--- config.mk ---
export PLATFORM = asap7
export DESIGN_NAME = sorter_flat
export DESIGN_NICKNAME = d
export VERILOG_FILES = /design/src/rtl/sorter_if.sv /design/src/rtl/sorter.sv /design/src/flat_wrapper.sv
export SDC_FILE = /design/constraint.sdc
export NUM_CORES = 1
export LEC_CHECK = 0
export ABC_AREA = 0
export BUFFER_PORTS_ARGS = -buffer_cell BUFx2_ASAP7_75t_R
export CAP_MARGIN = 30
export CORE_UTILIZATION = 30
export CORNER = WC
export CTS_CLUSTER_SIZE = 25
export DETAILED_ROUTE_END_ITERATION = 8
export HOLD_SLACK_MARGIN = 10.0
export PLACE_DENSITY_LB_ADDON = 0.05
export SYNTH_ARGS = -nofsm -noshare
export SYNTH_HDL_FRONTEND = slang
export SYNTH_SLANG_ARGS = --single-unit
--- constraint.sdc ---
# times in ps, capacitances in fF
create_clock -name clk -period 6510 [get_ports clk]
set_input_delay 1953 -clock clk [delete_from_list [all_inputs] [get_ports clk]]
set_output_delay 1953 -clock clk [all_outputs]
set_load 1 [all_outputs]
--- src/rtl/sorter_if.sv ---
// Bundles the read side of the per-channel input FIFOs and the write side of
// the merged output FIFO for the sorter.
interface sorter_if #(
  parameter int CNO        = 8,
  parameter int DATA_WIDTH = 32
);
  logic [CNO*DATA_WIDTH-1:0] rdfifo_data_i;
  logic [CNO-1:0]            rdfifo_empty_i;
  logic [CNO-1:0]            rdfifo_rden_o;
  logic [DATA_WIDTH-1:0]     wrfifo_data_o;
  logic                      wrfifo_prog_full_i;
  logic                      wrfifo_wren_o;

  modport master (
    input  rdfifo_data_i,
    input  rdfifo_empty_i,
    input  wrfifo_prog_full_i,
    output rdfifo_rden_o,
    output wrfifo_data_o,
    output wrfifo_wren_o
  );

  modport slave (
    output rdfifo_data_i,
    output rdfifo_empty_i,
    output wrfifo_prog_full_i,
    input  rdfifo_rden_o,
    input  wrfifo_data_o,
    input  wrfifo_wren_o
  );
endinterface

--- src/rtl/sorter.sv ---
// K-way merge of ascending per-channel FIFO streams into one ascending stream.
// Holds one head word per channel and emits the global minimum once every channel is resolved.
module sorter #(
  parameter int CNO           = 8,
  parameter int DATA_WIDTH    = 32,
  parameter int EMPTY_TIMEOUT = 6
) (
  input  logic     clk,
  input  logic     rst,
  sorter_if.master bus
);
  localparam int TW = $clog2(EMPTY_TIMEOUT + 1);
  localparam int SW = $clog2(CNO);
  localparam logic [TW-1:0] TMAX = TW'(EMPTY_TIMEOUT);

  logic [DATA_WIDTH-1:0] head_q [CNO];
  logic [DATA_WIDTH-1:0] head_d [CNO];
  logic [TW-1:0]         tcnt_q [CNO];
  logic [TW-1:0]         tcnt_d [CNO];
  logic [CNO-1:0]        hv_q, hv_d;
  logic [CNO-1:0]        pend_q, pend_d;
  logic [CNO-1:0]        rden, resolved;
  logic                  wren_q, wren_d;
  logic [DATA_WIDTH-1:0] wdata_q, wdata_d;
  logic [SW-1:0]         sel;
  logic [DATA_WIDTH-1:0] sel_val;
  logic                  any_hv;
  logic                  emit;

  // A channel without a head only counts as resolved once it has sat empty long enough.
  always_comb begin
    rden     = '0;
    resolved = '0;
    for (int c = 0; c < CNO; c++) begin
      rden[c]     = ~rst & ~bus.rdfifo_empty_i[c] & ~hv_q[c] & ~pend_q[c];
      resolved[c] = hv_q[c] |
                    (~pend_q[c] & bus.rdfifo_empty_i[c] & (tcnt_q[c] == TMAX));
    end
  end

  // Strict less-than keeps the lowest index on equal heads.
  always_comb begin
    sel     = '0;
    sel_val = '0;
    any_hv  = 1'b0;
    for (int c = 0; c < CNO; c++) begin
      if (hv_q[c] && (!any_hv || head_q[c] < sel_val)) begin
        sel     = SW'(c);
        sel_val = head_q[c];
        any_hv  = 1'b1;
      end
    end
  end

  assign emit = (&resolved) & any_hv & ~bus.wrfifo_prog_full_i;

  always_comb begin
    pend_d  = rden;
    hv_d    = hv_q;
    wren_d  = emit;
    wdata_d = emit ? sel_val : wdata_q;
    for (int c = 0; c < CNO; c++) begin
      head_d[c] = head_q[c];
      tcnt_d[c] = '0;
      if (pend_q[c]) begin
        head_d[c] = bus.rdfifo_data_i[c*DATA_WIDTH +: DATA_WIDTH];
        hv_d[c]   = 1'b1;
      end
      if (emit && sel == SW'(c)) begin
        hv_d[c] = 1'b0;
      end
      if (~hv_q[c] & ~pend_q[c] & bus.rdfifo_empty_i[c]) begin
        tcnt_d[c] = (tcnt_q[c] == TMAX) ? TMAX : tcnt_q[c] + TW'(1);
      end
    end
  end

  always_ff @(posedge clk) begin
    if (rst) begin
      for (int c = 0; c < CNO; c++) begin
        head_q[c] <= '0;
        tcnt_q[c] <= '0;
      end
      hv_q    <= '0;
      pend_q  <= '0;
      wren_q  <= 1'b0;
      wdata_q <= '0;
    end else begin
      head_q  <= head_d;
      tcnt_q  <= tcnt_d;
      hv_q    <= hv_d;
      pend_q  <= pend_d;
      wren_q  <= wren_d;
      wdata_q <= wdata_d;
    end
  end

  assign bus.rdfifo_rden_o = rden;
  assign bus.wrfifo_wren_o = wren_q;
  assign bus.wrfifo_data_o = wdata_q;
endmodule

--- src/flat_wrapper.sv ---
// flat-port wrapper written by rule: the top's interface ports become plain ports
module sorter_flat 
#(
  parameter int CNO           = 8,
  parameter int DATA_WIDTH    = 32,
  parameter int EMPTY_TIMEOUT = 6
)
  (clk, rst, bus_rdfifo_data_i, bus_rdfifo_empty_i, bus_wrfifo_prog_full_i, bus_rdfifo_rden_o, bus_wrfifo_data_o, bus_wrfifo_wren_o);
  sorter_if #(.CNO(CNO), .DATA_WIDTH(DATA_WIDTH)) bus_i ();
  input  logic clk;
  input  logic rst;
  input wire logic [$bits(bus_i.rdfifo_data_i)-1:0] bus_rdfifo_data_i;
  input wire logic [$bits(bus_i.rdfifo_empty_i)-1:0] bus_rdfifo_empty_i;
  input wire logic [$bits(bus_i.wrfifo_prog_full_i)-1:0] bus_wrfifo_prog_full_i;
  output wire logic [$bits(bus_i.rdfifo_rden_o)-1:0] bus_rdfifo_rden_o;
  output wire logic [$bits(bus_i.wrfifo_data_o)-1:0] bus_wrfifo_data_o;
  output wire logic [$bits(bus_i.wrfifo_wren_o)-1:0] bus_wrfifo_wren_o;
  assign bus_i.rdfifo_data_i = bus_rdfifo_data_i;
  assign bus_i.rdfifo_empty_i = bus_rdfifo_empty_i;
  assign bus_i.wrfifo_prog_full_i = bus_wrfifo_prog_full_i;
  assign bus_rdfifo_rden_o = bus_i.rdfifo_rden_o;
  assign bus_wrfifo_data_o = bus_i.wrfifo_data_o;
  assign bus_wrfifo_wren_o = bus_i.wrfifo_wren_o;
  sorter #(.CNO(CNO), .DATA_WIDTH(DATA_WIDTH), .EMPTY_TIMEOUT(EMPTY_TIMEOUT)) u_core (.clk(clk), .rst(rst), .bus(bus_i));
endmodule
==> Word level (Yosys, flattened, before mapping) <==
Index checks and enable logic that the tools add are counted.
{ "classes": {"mux": 31, "addsub": 8, "order_cmp": 7, "n_reduce_logical": 55, "n_bitwise": 100, "eq_ne": 15} }
{ "ops": {"columns": ["cell", "n"], "rows": [
  ["two-way mux 32 bit", 8],
  ["less-than comparator 32 bit", 7],
  ["bitwise AND 1 bit", 58],
  ["equality test 3 bit (second input constant)", 12],
  ["two-way mux 3 bit", 12],
  ["inverter 1 bit", 34],
  ["OR reduction 2 bit", 16],
  ["adder 3 x 1 -> 3 bit (second input constant)", 8],
  ["OR reduction 3 bit", 8],
  ["logical AND 1 bit", 15],
  ["two-way mux 1 bit", 9],
  ["OR 1 bit", 8],
  ["AND reduction 8 bit", 1],
  ["zero test 1 bit", 7],
  ["logical OR 1 bit", 7],
  ["equality test 3 x 2 -> 1 bit (second input constant)", 2],
  ["two-way mux 2 bit", 2],
  ["equality test 3 x 1 -> 1 bit (second input constant)", 1],
  ["zero test 3 bit", 1]
]} }
{ "totals": {"in_bits": 267, "out_inout_bits": 41, "elab_cells": 251, "regBits": 329} }

==> Logic depth before layout (Yosys ltp) <==
Gate-level depths: netlist (run 1).
{ "depth": {"ltp_word": 33, "mapped_depth": 64, "mapped_depth_nobuf": 47} }

==> Worst setup path after synthesis (run 1) <==
OpenSTA, ideal clock, no wires.
{ "synth_timing": {"path_type": "in2out", "from": "input port rst", "to": "output port bus_rdfifo_rden_o[7]", "required_time_ps": 4557.0, "arrival_ps": 2194.4, "cell_stages": 5, "setup_slack_ps": 2362.6, "n_path_buf": 3, "path_cell_list": "BUFx2 INVx1 BUFx2 BUFx2 AND4x1"} }
{ "synth_via": {"elab_chain_cells": 4} }
{ "synth_lines": {"columns": ["item", "line", "text"], "rows": [
  ["from (decl)", "flat_wrapper.sv:11", "input logic rst;"],
  ["inverter 1 bit", "sorter.sv:35", "rden[c] = ~rst & ~bus.rdfifo_empty_i[c] & ~hv_q[c] & ~pend_q[c];"],
  ["bitwise AND 1 bit (3 in a row)", "sorter.sv:35", null],
  ["to (decl)", "flat_wrapper.sv:15", "output wire logic [$bits(bus_i.rdfifo_rden_o)-1:0] bus_rdfifo_rden_o;"]
]} }
No other way between the ends.

==> Worst setup path in the final report (run 1) <==
{ "layout_timing": {"from": "register u_core.hv_q[0]", "to": "register u_core.hv_q[5]"} }
{ "layout_via": {"elab_chain_cells": 33, "word_cells_on_any_way": 57, "classes_between": "order compare (7); eq/ne (1); mux (22); bitwise (3); reduce/logical (24)"} }
{ "layout_lines": {"columns": ["item", "line", "text"], "rows": [
  ["from (decl)", "sorter.sv:20", "logic [CNO-1:0] hv_q, hv_d;"],
  ["from (signal assigned)", "sorter.sv:91", "hv_q <= hv_d;"],
  ["two-way mux 32 bit / two-way mux 1 bit (equally long branches)", "sorter.sv:47", "if (hv_q[c] && (!any_hv || head_q[c] < sel_val)) begin"],
  ["less-than comparator 32 bit / zero test 1 bit (equally long branches)", "sorter.sv:47", null],
  ["logical OR 1 bit", "sorter.sv:47", null],
  ["logical AND 1 bit", "sorter.sv:47", null],
  ["two-way mux 32 bit / two-way mux 1 bit (equally long branches)", "sorter.sv:47", null],
  ["less-than comparator 32 bit / zero test 1 bit (equally long branches)", "sorter.sv:47", null],
  ["logical OR 1 bit", "sorter.sv:47", null],
  ["logical AND 1 bit", "sorter.sv:47", null],
  ["[16 not listed]", null, null],
  ["two-way mux 32 bit / two-way mux 1 bit (equally long branches)", "sorter.sv:47", null],
  ["less-than comparator 32 bit / zero test 1 bit (equally long branches)", "sorter.sv:47", null],
  ["logical OR 1 bit", "sorter.sv:47", null],
  ["logical AND 1 bit", "sorter.sv:47", null],
  ["two-way mux 1 bit", "sorter.sv:47", null],
  ["bitwise AND 1 bit (2 in a row)", "sorter.sv:55", "assign emit = (&resolved) & any_hv & ~bus.wrfifo_prog_full_i;"],
  ["logical AND 1 bit (*)", "sorter.sv:69", "if (emit && sel == SW'(c)) begin"],
  ["OR reduction 2 bit (no line) (*)", null, null]
]} }
Mark *: on every way between the ends. The rest lies on a longest branch, timed or not.
A chain may end at the register's enable or synchronous reset.

==> impl_results.md, run 1 <==
* Status: finished clean
* Nets at 3,328
* Critical path data arrival time at around 4400 ps
* Vias at between 20,000 and 30,000
* Max-Cap Viols at 0
* Syn Area/Cell at approximately 0.12 um^2
* ANT nets after route at 0
* Post-CTS sizing at 0
* Final Power at ~170 uW
* Worst-skew pair later-pin latency at 145 ps
* Critical path origin: u_core.hv_q[0]
* DR iter-0 viols at ~680
* Die Ht at roughly 37 um
* Gr usage total at 0.0991
* Die area at 0.00140 mm^2
* Setup CP Type: reg2reg
* Clock root buffer: BUFx8
* Synth Warn # at 1
* Area of the core at between 0.001 and 0.0015 mm^2
* Leak at ~4.6 uW
* F_max at 233 MHz
* Power Dens Cells at 447 mW/mm^2
* DR WL/cell at between 3 and 4 um
* Max-slew violation count at 0
* Clock Skew at about 16 ps
* Sequential fraction of the synthesis area at 0.254
* # clock sinks at 329
* Mapped Area at between 300 and 400 um^2
* Cts hold-fix bufs at 0
* Most used DFF post-synth: DFFHQNx1
* Netlist cell types at 51
* Setup TNS Final at 0 ps
* Post-synth ARST share at 0
* Hold Crit Class: reg2reg
* Area growth, synth to finish at 1.26%
* Psw at between 50 and 60 uW
* Switch share at 0.342
* Clk pwr share at 0.241
* # setup viols final at 0
* CTS tree: done
* #FFs+latches synth at ~330
* Logic pwr share at 0.417
* Vias in the first global route at ~26,000
* Setup crit end: u_core.hv_q[5]
* H-tree Lvls at 1
* Worst Max-Slew Pin Slew at 269 ps
* Worst reg2reg startpoint: u_core.hv_q[0]
* Crit share post-route at 0.659
* Post-Synthesis Cells at roughly 3,200
* Remaining global-route overflow at 0
* P_int at approximately 110 uW
* Reg2Reg Depth at 55
* Slew headroom at 0.158
* Clk buf depth at 3
* Std cell rows at 130
* Max IR drop VDD at 0.186 mV
* Port bufs at 307
* Layout filler cell count at 6,009
* First-pass GRT wire length at ~17,000 um
* Worst Setup End Kind: register
* DR DRC count at 0
* Tmin final at approximately 4300 ps
* Initial Utilization at 0.304
* Layout cell share with drive strength beyond 1 at 0.415
* CP peak stage delay at between 150 and 200 ps
* Final wirelength at 12,100 um
* GP Congestion at 0.583
* Critical path startpoint category: register
* Top fanout value on the critical path at between 50 and 60
* Largest net degree at the start of global routing at between 90 and 100
* Dpl hpwl at about 9700 um
* Final Hold Fails at 0
* CP dominant cell by count: BUFx2
* Worst-path clk slew at 23 ps
* R2r endpoint: u_core.hv_q[5]
* Critical path's slowest cell: DFFHQNx3
* Drt pass-1 iters at 4
* # diodes at 0
* I/O pin cnt at 308
* RSZ-0062 raised after global routing: false
* CTS buffer count at 23
* Share of power burned in registers at 0.341
* Syn Nets at ~3,500
* Via/cell ratio at around 8.4
* Critical path required time at between 6000 and 7000 ps
* R2R setup slack at around 2200 ps
* Setup Buffers After CTS at 0
* Die Wd at 37.4 um
## stage by stage
step | area [um^2] | cells | setup slack (ps) | hold WS, ps | util
finish | 382 | 3401 | 2219 | 103 | 0.307
global route | 382 | 3401 | 2071 | 107 | 0.307
CTS | 382 | 3401 | 2254 | 106 | 0.307
detailed placement | 372 | 3362 | 2269 | 109 | 0.300
global placement | 372 | 3362 | 2331 | 106 | 0.300
floorplan | 377 | 3193 | 2363 | 98.2 | -
## sequential cells by signal, summed over array words and instances, names as in the netlist
| register | cells |
|---|---|
| u_core.hv_q | 8 |
| u_core.bus.wrfifo_wren_o | 1 |
| u_core.pend_q | 8 |
| u_core.bus.wrfifo_data_o | 32 |
| u_core.tcnt_q | 24 |
| u_core.head_q | 256 |
## Yosys cell counts (34+ instances only)
| cell type | count | share of area |
|---|---|---|
| OA211x2 | 323 | 0.10 |
| OR2x2 | 84 | 0.019 |
| BUFx2 | 418 | 0.081 |
| OR3x1 | 91 | 0.021 |
| MAJx2 | 38 | 0.013 |
| DFFHQNx1 | 329 | 0.25 |
| AOI21x1 | 61 | 0.019 |
| INVx1 | 257 | 0.030 |
| NAND2x1 | 365 | 0.085 |
| AO221x1 | 34 | 0.013 |
| XNOR2x2 | 42 | 0.018 |
| AO21x1 | 182 | 0.042 |
| OAI21x1 | 52 | 0.016 |
| OR4x1 | 45 | 0.012 |
| AND2x2 | 102 | 0.024 |
| BUFx4f | 37 | 0.011 |
| AND4x1 | 72 | 0.019 |
| NOR2x1 | 84 | 0.019 |
| AND3x1 | 61 | 0.014 |
| OA21x2 | 163 | 0.044 |
## layer usage
layer	routed length (um)	vias to the layer above	GRT usage
M1	-	10800	-
M2	4630	16000	0.210
M3	6470	1311	0.229
M4	631	265	0.0174
M5	365	0	0.0176
M6	0	0	0
M7	0	-	0
## layout by cell type, fill, tap and decap left out, drive strengths merged
cell,synthesis,layout
AND2,103,103
AND3,61,61
AND4,75,75
AND5,11,11
AO21,185,185
AO211,20,20
AO22,15,15
AO221,34,34
AO222,4,4
AO31,21,21
AO32,26,26
AO33,15,15
AOI21,61,61
AOI211,16,16
AOI22,12,12
AOI221,12,12
BUF,504,382
DFFHQN,329,329
INV,257,261
MAJ,38,38
NAND2,366,366
NAND3,19,19
NOR2,87,87
NOR3,27,27
OA21,163,163
OA211,323,323
OA22,18,18
OA221,4,4
OA222,2,2
OA31,10,10
OA33,6,6
OAI21,52,52
OAI22,16,16
OR2,84,84
OR3,92,92
OR4,45,45
OR5,24,24
XNOR2,42,42
XOR2,14,14
## cells by family after synthesis
| family | share of synthesized area |
|---|---|
| AOI/OAI and AO/OA | 0.325 |
| xor gates and xnor gates | 0.0238 |
| adders and majority gates | 0.0132 |
| buffers and inverters | 0.136 |
| DFF | 0.254 |
| and+or+nand+nor | 0.248 |
## power by group through the flow
stage                     combinational (uW)  sequential [uW]  clock (uW)
final                                   71.2             58.2        41.2
after global routing                    74.2             58.5        43.8
after CTS                               71.1             58.3        42.2
after detailed placement                70.9             59.8           0
after global placement                  70.8             59.8           0
after floorplan                         66.1             56.7           0
## area by class of cell
cell class	count	area (um^2)	area share
Timing Repair Buffer	347	25.6	0.0670
Sequential cell	329	96.2	0.252
Tap cell	326	9.51	0.0249
Inverter	257	11.3	0.0297
Clock inverter	4	0.437	0.00115
Multi-Input combinational cell	2103	230	0.602
Clock buffer	35	8.89	0.0233
## critical path: cells and delay by family, from the launching register on
family | cells | cell delay, ps
flip-flops | 1 | 158
buffers and inverters | 9 | 952
XOR/XNOR | 3 | 177
AO/OA/AOI/OAI | 24 | 1552
AND/OR/NAND/NOR | 19 | 1354
## worst min path at each step
stage,from,to,slack (ps),cells after the start
after floorplan,u_core.hv_q[7],u_core.pend_q[7],98,1
after global placement,u_core.tcnt_q[8],u_core.tcnt_q[8],106,2
after detailed placement,u_core.tcnt_q[14],u_core.tcnt_q[14],109,2
after CTS,u_core.tcnt_q[12],u_core.tcnt_q[14],106,2
after global routing,u_core.hv_q[7],u_core.pend_q[7],107,1
final,u_core.hv_q[7],u_core.pend_q[7],103,1
(Power assumes the default switching activity.)
==> inputs of run 2 (changes only) <==
Settings changed: ABC_AREA 0 to 1.
Clock period 6510 ps to 4170 ps, I/O delays scaled along.
==> run 2 against run 1 <==
Power rose by 76%; sequential share of layout area fell by 5.6 points; worst hold slack got worse by 1.2 ps; first-iteration DRC count fell by 39%; combinational power rose by 100%; global-route usage fell by 1.4 points; register-to-register slack got worse by 1600 ps; utilization rose by 0.38 points; critical endpoint is now u_core.hv_q[3]; largest power group unchanged.
==> impl_results.md, run 2 <==
* Psw at 125 uW (was 58.2 uW)
* Max IR drop VDD at 0.301 mV (was 0.186 mV)
* WL M2 at 6280 um (was 4630 um)
* Yosys top cell by area: DFFHQNx1 (unchanged)
* Nets at 4,680 (was 3,328)
* Reg2Reg Depth at 79 (was 55)
* # diodes at 0 (unchanged)
* Worst-skew pair later-pin latency at 148 ps (was 145 ps)
* Netlist cell types at 40 (was 51)
* Most frequent cells in the layout: NAND2x1 (710), INVx1 (619), AOI21x1 (560) (was NAND2x1 (365), BUFx2 (345), OA211x2 (323))
* #FFs+latches synth at 329 (unchanged)
* Syn Area/Cell at 0.110 um^2 (was 0.118 um^2)
* Worst setup margin at 640 ps (was 2219 ps)
* Cts hold-fix bufs at 0 (unchanged)
* Critical path data arrival time at 3651 ps (was 4416 ps)
* Max-slew violation count at 0 (unchanged)
* Sequential fraction of the synthesis area at 0.202 (was 0.254)
* Largest register FFs at 256 (unchanged)
* Worst Setup End Kind: register (unchanged)
* Area growth, synth to finish at 3.45% (was 1.26%)
* DR DRC count at 0 (unchanged)
* CTS buffer count at 24 (was 23)
* Footprint of the multi-input gates at 318 um^2 (was 230 um^2)
* Hold path start: u_core.tcnt_q[11] (was u_core.hv_q[7])
* Critical path required time at 4291 ps (was 6635 ps)
* Setup TNS Final at 0 ps (unchanged)
* Synth top area cells: DFFHQNx1 (20%), AOI21x1 (14%), NAND2x1 (13%) (was DFFHQNx1 (25%), OA211x2 (10%), NAND2x1 (8.5%))
* DR WL/cell at 2.64 um (was 3.56 um)
* Leak at 5.82 uW (was 4.62 uW)
* F_max at 283 MHz (was 233 MHz)
* Clk pwr share at 0.227 (was 0.241)
* Post-Synthesis Cells at 4,301 (was 3,193)
* Crit share post-route at 0.847 (was 0.659)
* Commonest non-fill, non-tap cell in the layout: NAND2x1 (unchanged)
* P_int at 169 uW (was 108 uW)
* Drt pass-1 iters at 4 (unchanged)
* Share of power burned in registers at 0.295 (was 0.341)
* CP top delay family: simple AND/OR/NAND/NOR gates (was compound AO/OA/AOI/OAI gates)
* Die Ht at 41.8 um (was 37.4 um)
* Port bufs at 307 (unchanged)
* Layout cell share with drive strength beyond 1 at 0.254 (was 0.415)
* GP Congestion at 0.566 (was 0.583)
* Gr usage total at 0.0855 (was 0.0991)
* Setup CP Type: reg2reg (unchanged)
* Buf/Inv on CP at 16 (was 9)
* Remaining global-route overflow at 0 (unchanged)
* Post-synth ARST share at 0 (unchanged)
* Logic pwr share at 0.477 (was 0.417)
* Worst-path clk slew at 23 ps (about the same)
* H-tree Lvls at 1 (unchanged)
* RSZ-0062 raised after global routing: false (unchanged)
* R2R setup slack at 640 ps (was 2219 ps)
* Mapped Area at 475 um^2 (was 377 um^2)
* Critical path's slowest cell: DFFHQNx3 (unchanged)
* Area of the core at 0.00158 mm^2 (was 0.00124 mm^2)
* Synth Warn # at 1 (unchanged)
* First-pass GRT wire length at 18,600 um (was 16,800 um)
* Pre-CTS WS at 600 ps (was 2269 ps)
* Top fanout value on the critical path at 67 (was 54)
* Synth top area share at 0.202 (was 0.254)
* Layout Cells excl Fill at 4,798 (was 3,401)
* Dpl hpwl at 10,700 um (was 9690 um)
* Dpl cells at 4,754 (was 3,362)
* Hold Crit Class: reg2reg (unchanged)
* Clock root buffer: BUFx8 (unchanged)
* Post-route cell area at 491 um^2 (was 382 um^2)
* Routed wl M4 at 423 um (was 631 um)
* Vias in the first global route at 29,900 (was 25,800)
* # setup viols final at 0 (unchanged)
* Initial Utilization at 0.301 (was 0.304)
* Tmin final at 3530 ps (was 4291 ps)
* Power Dens Cells at 611 mW/mm^2 (was 447 mW/mm^2)
* Hold Crit Depth at 2 (was 1)
* R2r endpoint: u_core.hv_q[3] (was u_core.hv_q[5])
* Critical path startpoint category: register (unchanged)
* Clk buf depth at 3 (unchanged)
* CP peak stage delay at 161 ps (was 158 ps)
* Syn Nets at 4,568 (was 3,460)
* Placed cell area at 481 um^2 (was 372 um^2)
* Worst Max-Slew Pin Slew at 248 ps (was 269 ps)
* Clock Skew at 16.1 ps (was 16.0 ps)
* Vias at 33,500 (was 28,500)
* Setup Buffers After CTS at 0 (unchanged)
* Via/cell ratio at 6.99 (was 8.37)
* Die Wd at 41.8 um (was 37.4 um)
* I/O pin cnt at 308 (unchanged)
* Hold path endpoint: u_core.tcnt_q[11] (was u_core.pend_q[7])
* Most flops, register: u_core.head_q (unchanged)
* Largest net degree at the start of global routing at 84 (was 99)
* Final wirelength at 12,700 um (was 12,100 um)
* Most used DFF post-synth: DFFHQNx1 (unchanged)
* Max-Cap Viols at 0 (unchanged)
* ANT nets after route at 0 (unchanged)
* Slew headroom at 0.226 (was 0.158)
* Std cell rows at 147 (was 130)
* Top sig layer: M5 (unchanged)
* Most frequent cells after synthesis: NAND2x1 (710), INVx1 (627), AOI21x1 (560), NOR2x1 (495), OAI21x1 (452) (was BUFx2 (418), NAND2x1 (365), DFFHQNx1 (329), OA211x2 (323), INVx1 (257))
* Final Power at 300 uW (was 171 uW)
* Reg area at 96.2 um^2 (about the same)
* CTS tree: done (unchanged)
* Die area at 0.00175 mm^2 (was 0.00140 mm^2)
* Top-count cell post-synth: NAND2x1 (was BUFx2)
* Switch share at 0.417 (was 0.342)
* # clock sinks at 329 (unchanged)
* CP dominant cell by count: AOI21x1 (was BUFx2)
* Layout filler cell count at 7,983 (was 6,009)
* Final Hold Fails at 0 (unchanged)
* Post-CTS sizing at 0 (unchanged)
* Status: finished clean (unchanged)
* DR iter-0 viols at 415 (was 679)
* M3 WL post-DR at 5680 um (was 6470 um)
* Worst reg2reg startpoint: u_core.hv_q[0] (unchanged)
## run 2: cell types whose count changed after synthesis, sizes merged, moves of 72 or more
cell and change:
INV +384, OA21 +244, OA211 -263, NAND2 +401
OR3 -72, AOI21 +499, AO21 -168, BUF -224
NOR2 +426, OAI21 +400
## run 2: how the worst max path moves through the flow
| stage | endpoint | depth (start not counted) | slack (ps) | start |
|---|---|---|---|---|
| after global routing | u_core.hv_q[3] | 79 | 431 | u_core.hv_q[0] |
| final | u_core.hv_q[3] | 79 | 640 | u_core.hv_q[0] |
| after floorplan | bus_rdfifo_rden_o[0] | 5 | 1462 | rst |
| after detailed placement | u_core.hv_q[2] | 78 | 600 | u_core.hv_q[0] |
| after global placement | u_core.hv_q[2] | 78 | 627 | u_core.hv_q[0] |
| after CTS | u_core.hv_q[3] | 78 | 593 | u_core.hv_q[0] |
## run 2: kinds of logic after synthesis
logic type                count (synthesis)  share of synthesized area
buffers and inverters                   921                      0.129
and+or+nand+nor                        1494                      0.295
xor gates and xnor gates                 56                     0.0190
AOI/OAI and AO/OA                      1501                      0.356
DFF                                     329                      0.202
## run 2: power by group through the flow
stage / clock [uW] / combinational, uW / sequential, uW
2_1_floorplan: 0 / 135 / 88.4
3_3_place_gp: 0 / 145 / 91.2
3_5_place_dp: 0 / 145 / 91.2
4_1_cts: 70.3 / 145 / 88.8
5_1_grt: 72.8 / 153 / 89.2
6_report: 68.2 / 143 / 88.7
## run 2: stage by stage
step	hold slack [ps]	util
2_1_floorplan	97.2	-
3_3_place_gp	101	0.305
3_5_place_dp	102	0.305
4_1_cts	102	0.311
5_1_grt	104	0.311
6_report	102	0.311
## run 2: cell type report
| type | instances | area share |
|---|---|---|
| clock buffers | 38 | 0.0192 |
| clock inverters | 5 | 0.00143 |
| inverters | 641 | 0.0581 |
| multi-input cells | 3051 | 0.647 |
| flip-flops and latches | 329 | 0.196 |
| well taps | 368 | 0.0219 |
| repair buffers | 366 | 0.0568 |
## run 2: worst min-delay path, cell delays in order, from the launching register on
cell      delay, ps
DFFHQNx1         83
NAND2x1          17
AND3x1           23
## run 2: per-layer routing
metal  up-vias  track usage
M1       13900            -
M2       18600        0.233
M3         825        0.160
M4         185       0.0109
M5           0       0.0116
M6           0            0
M7           -            0
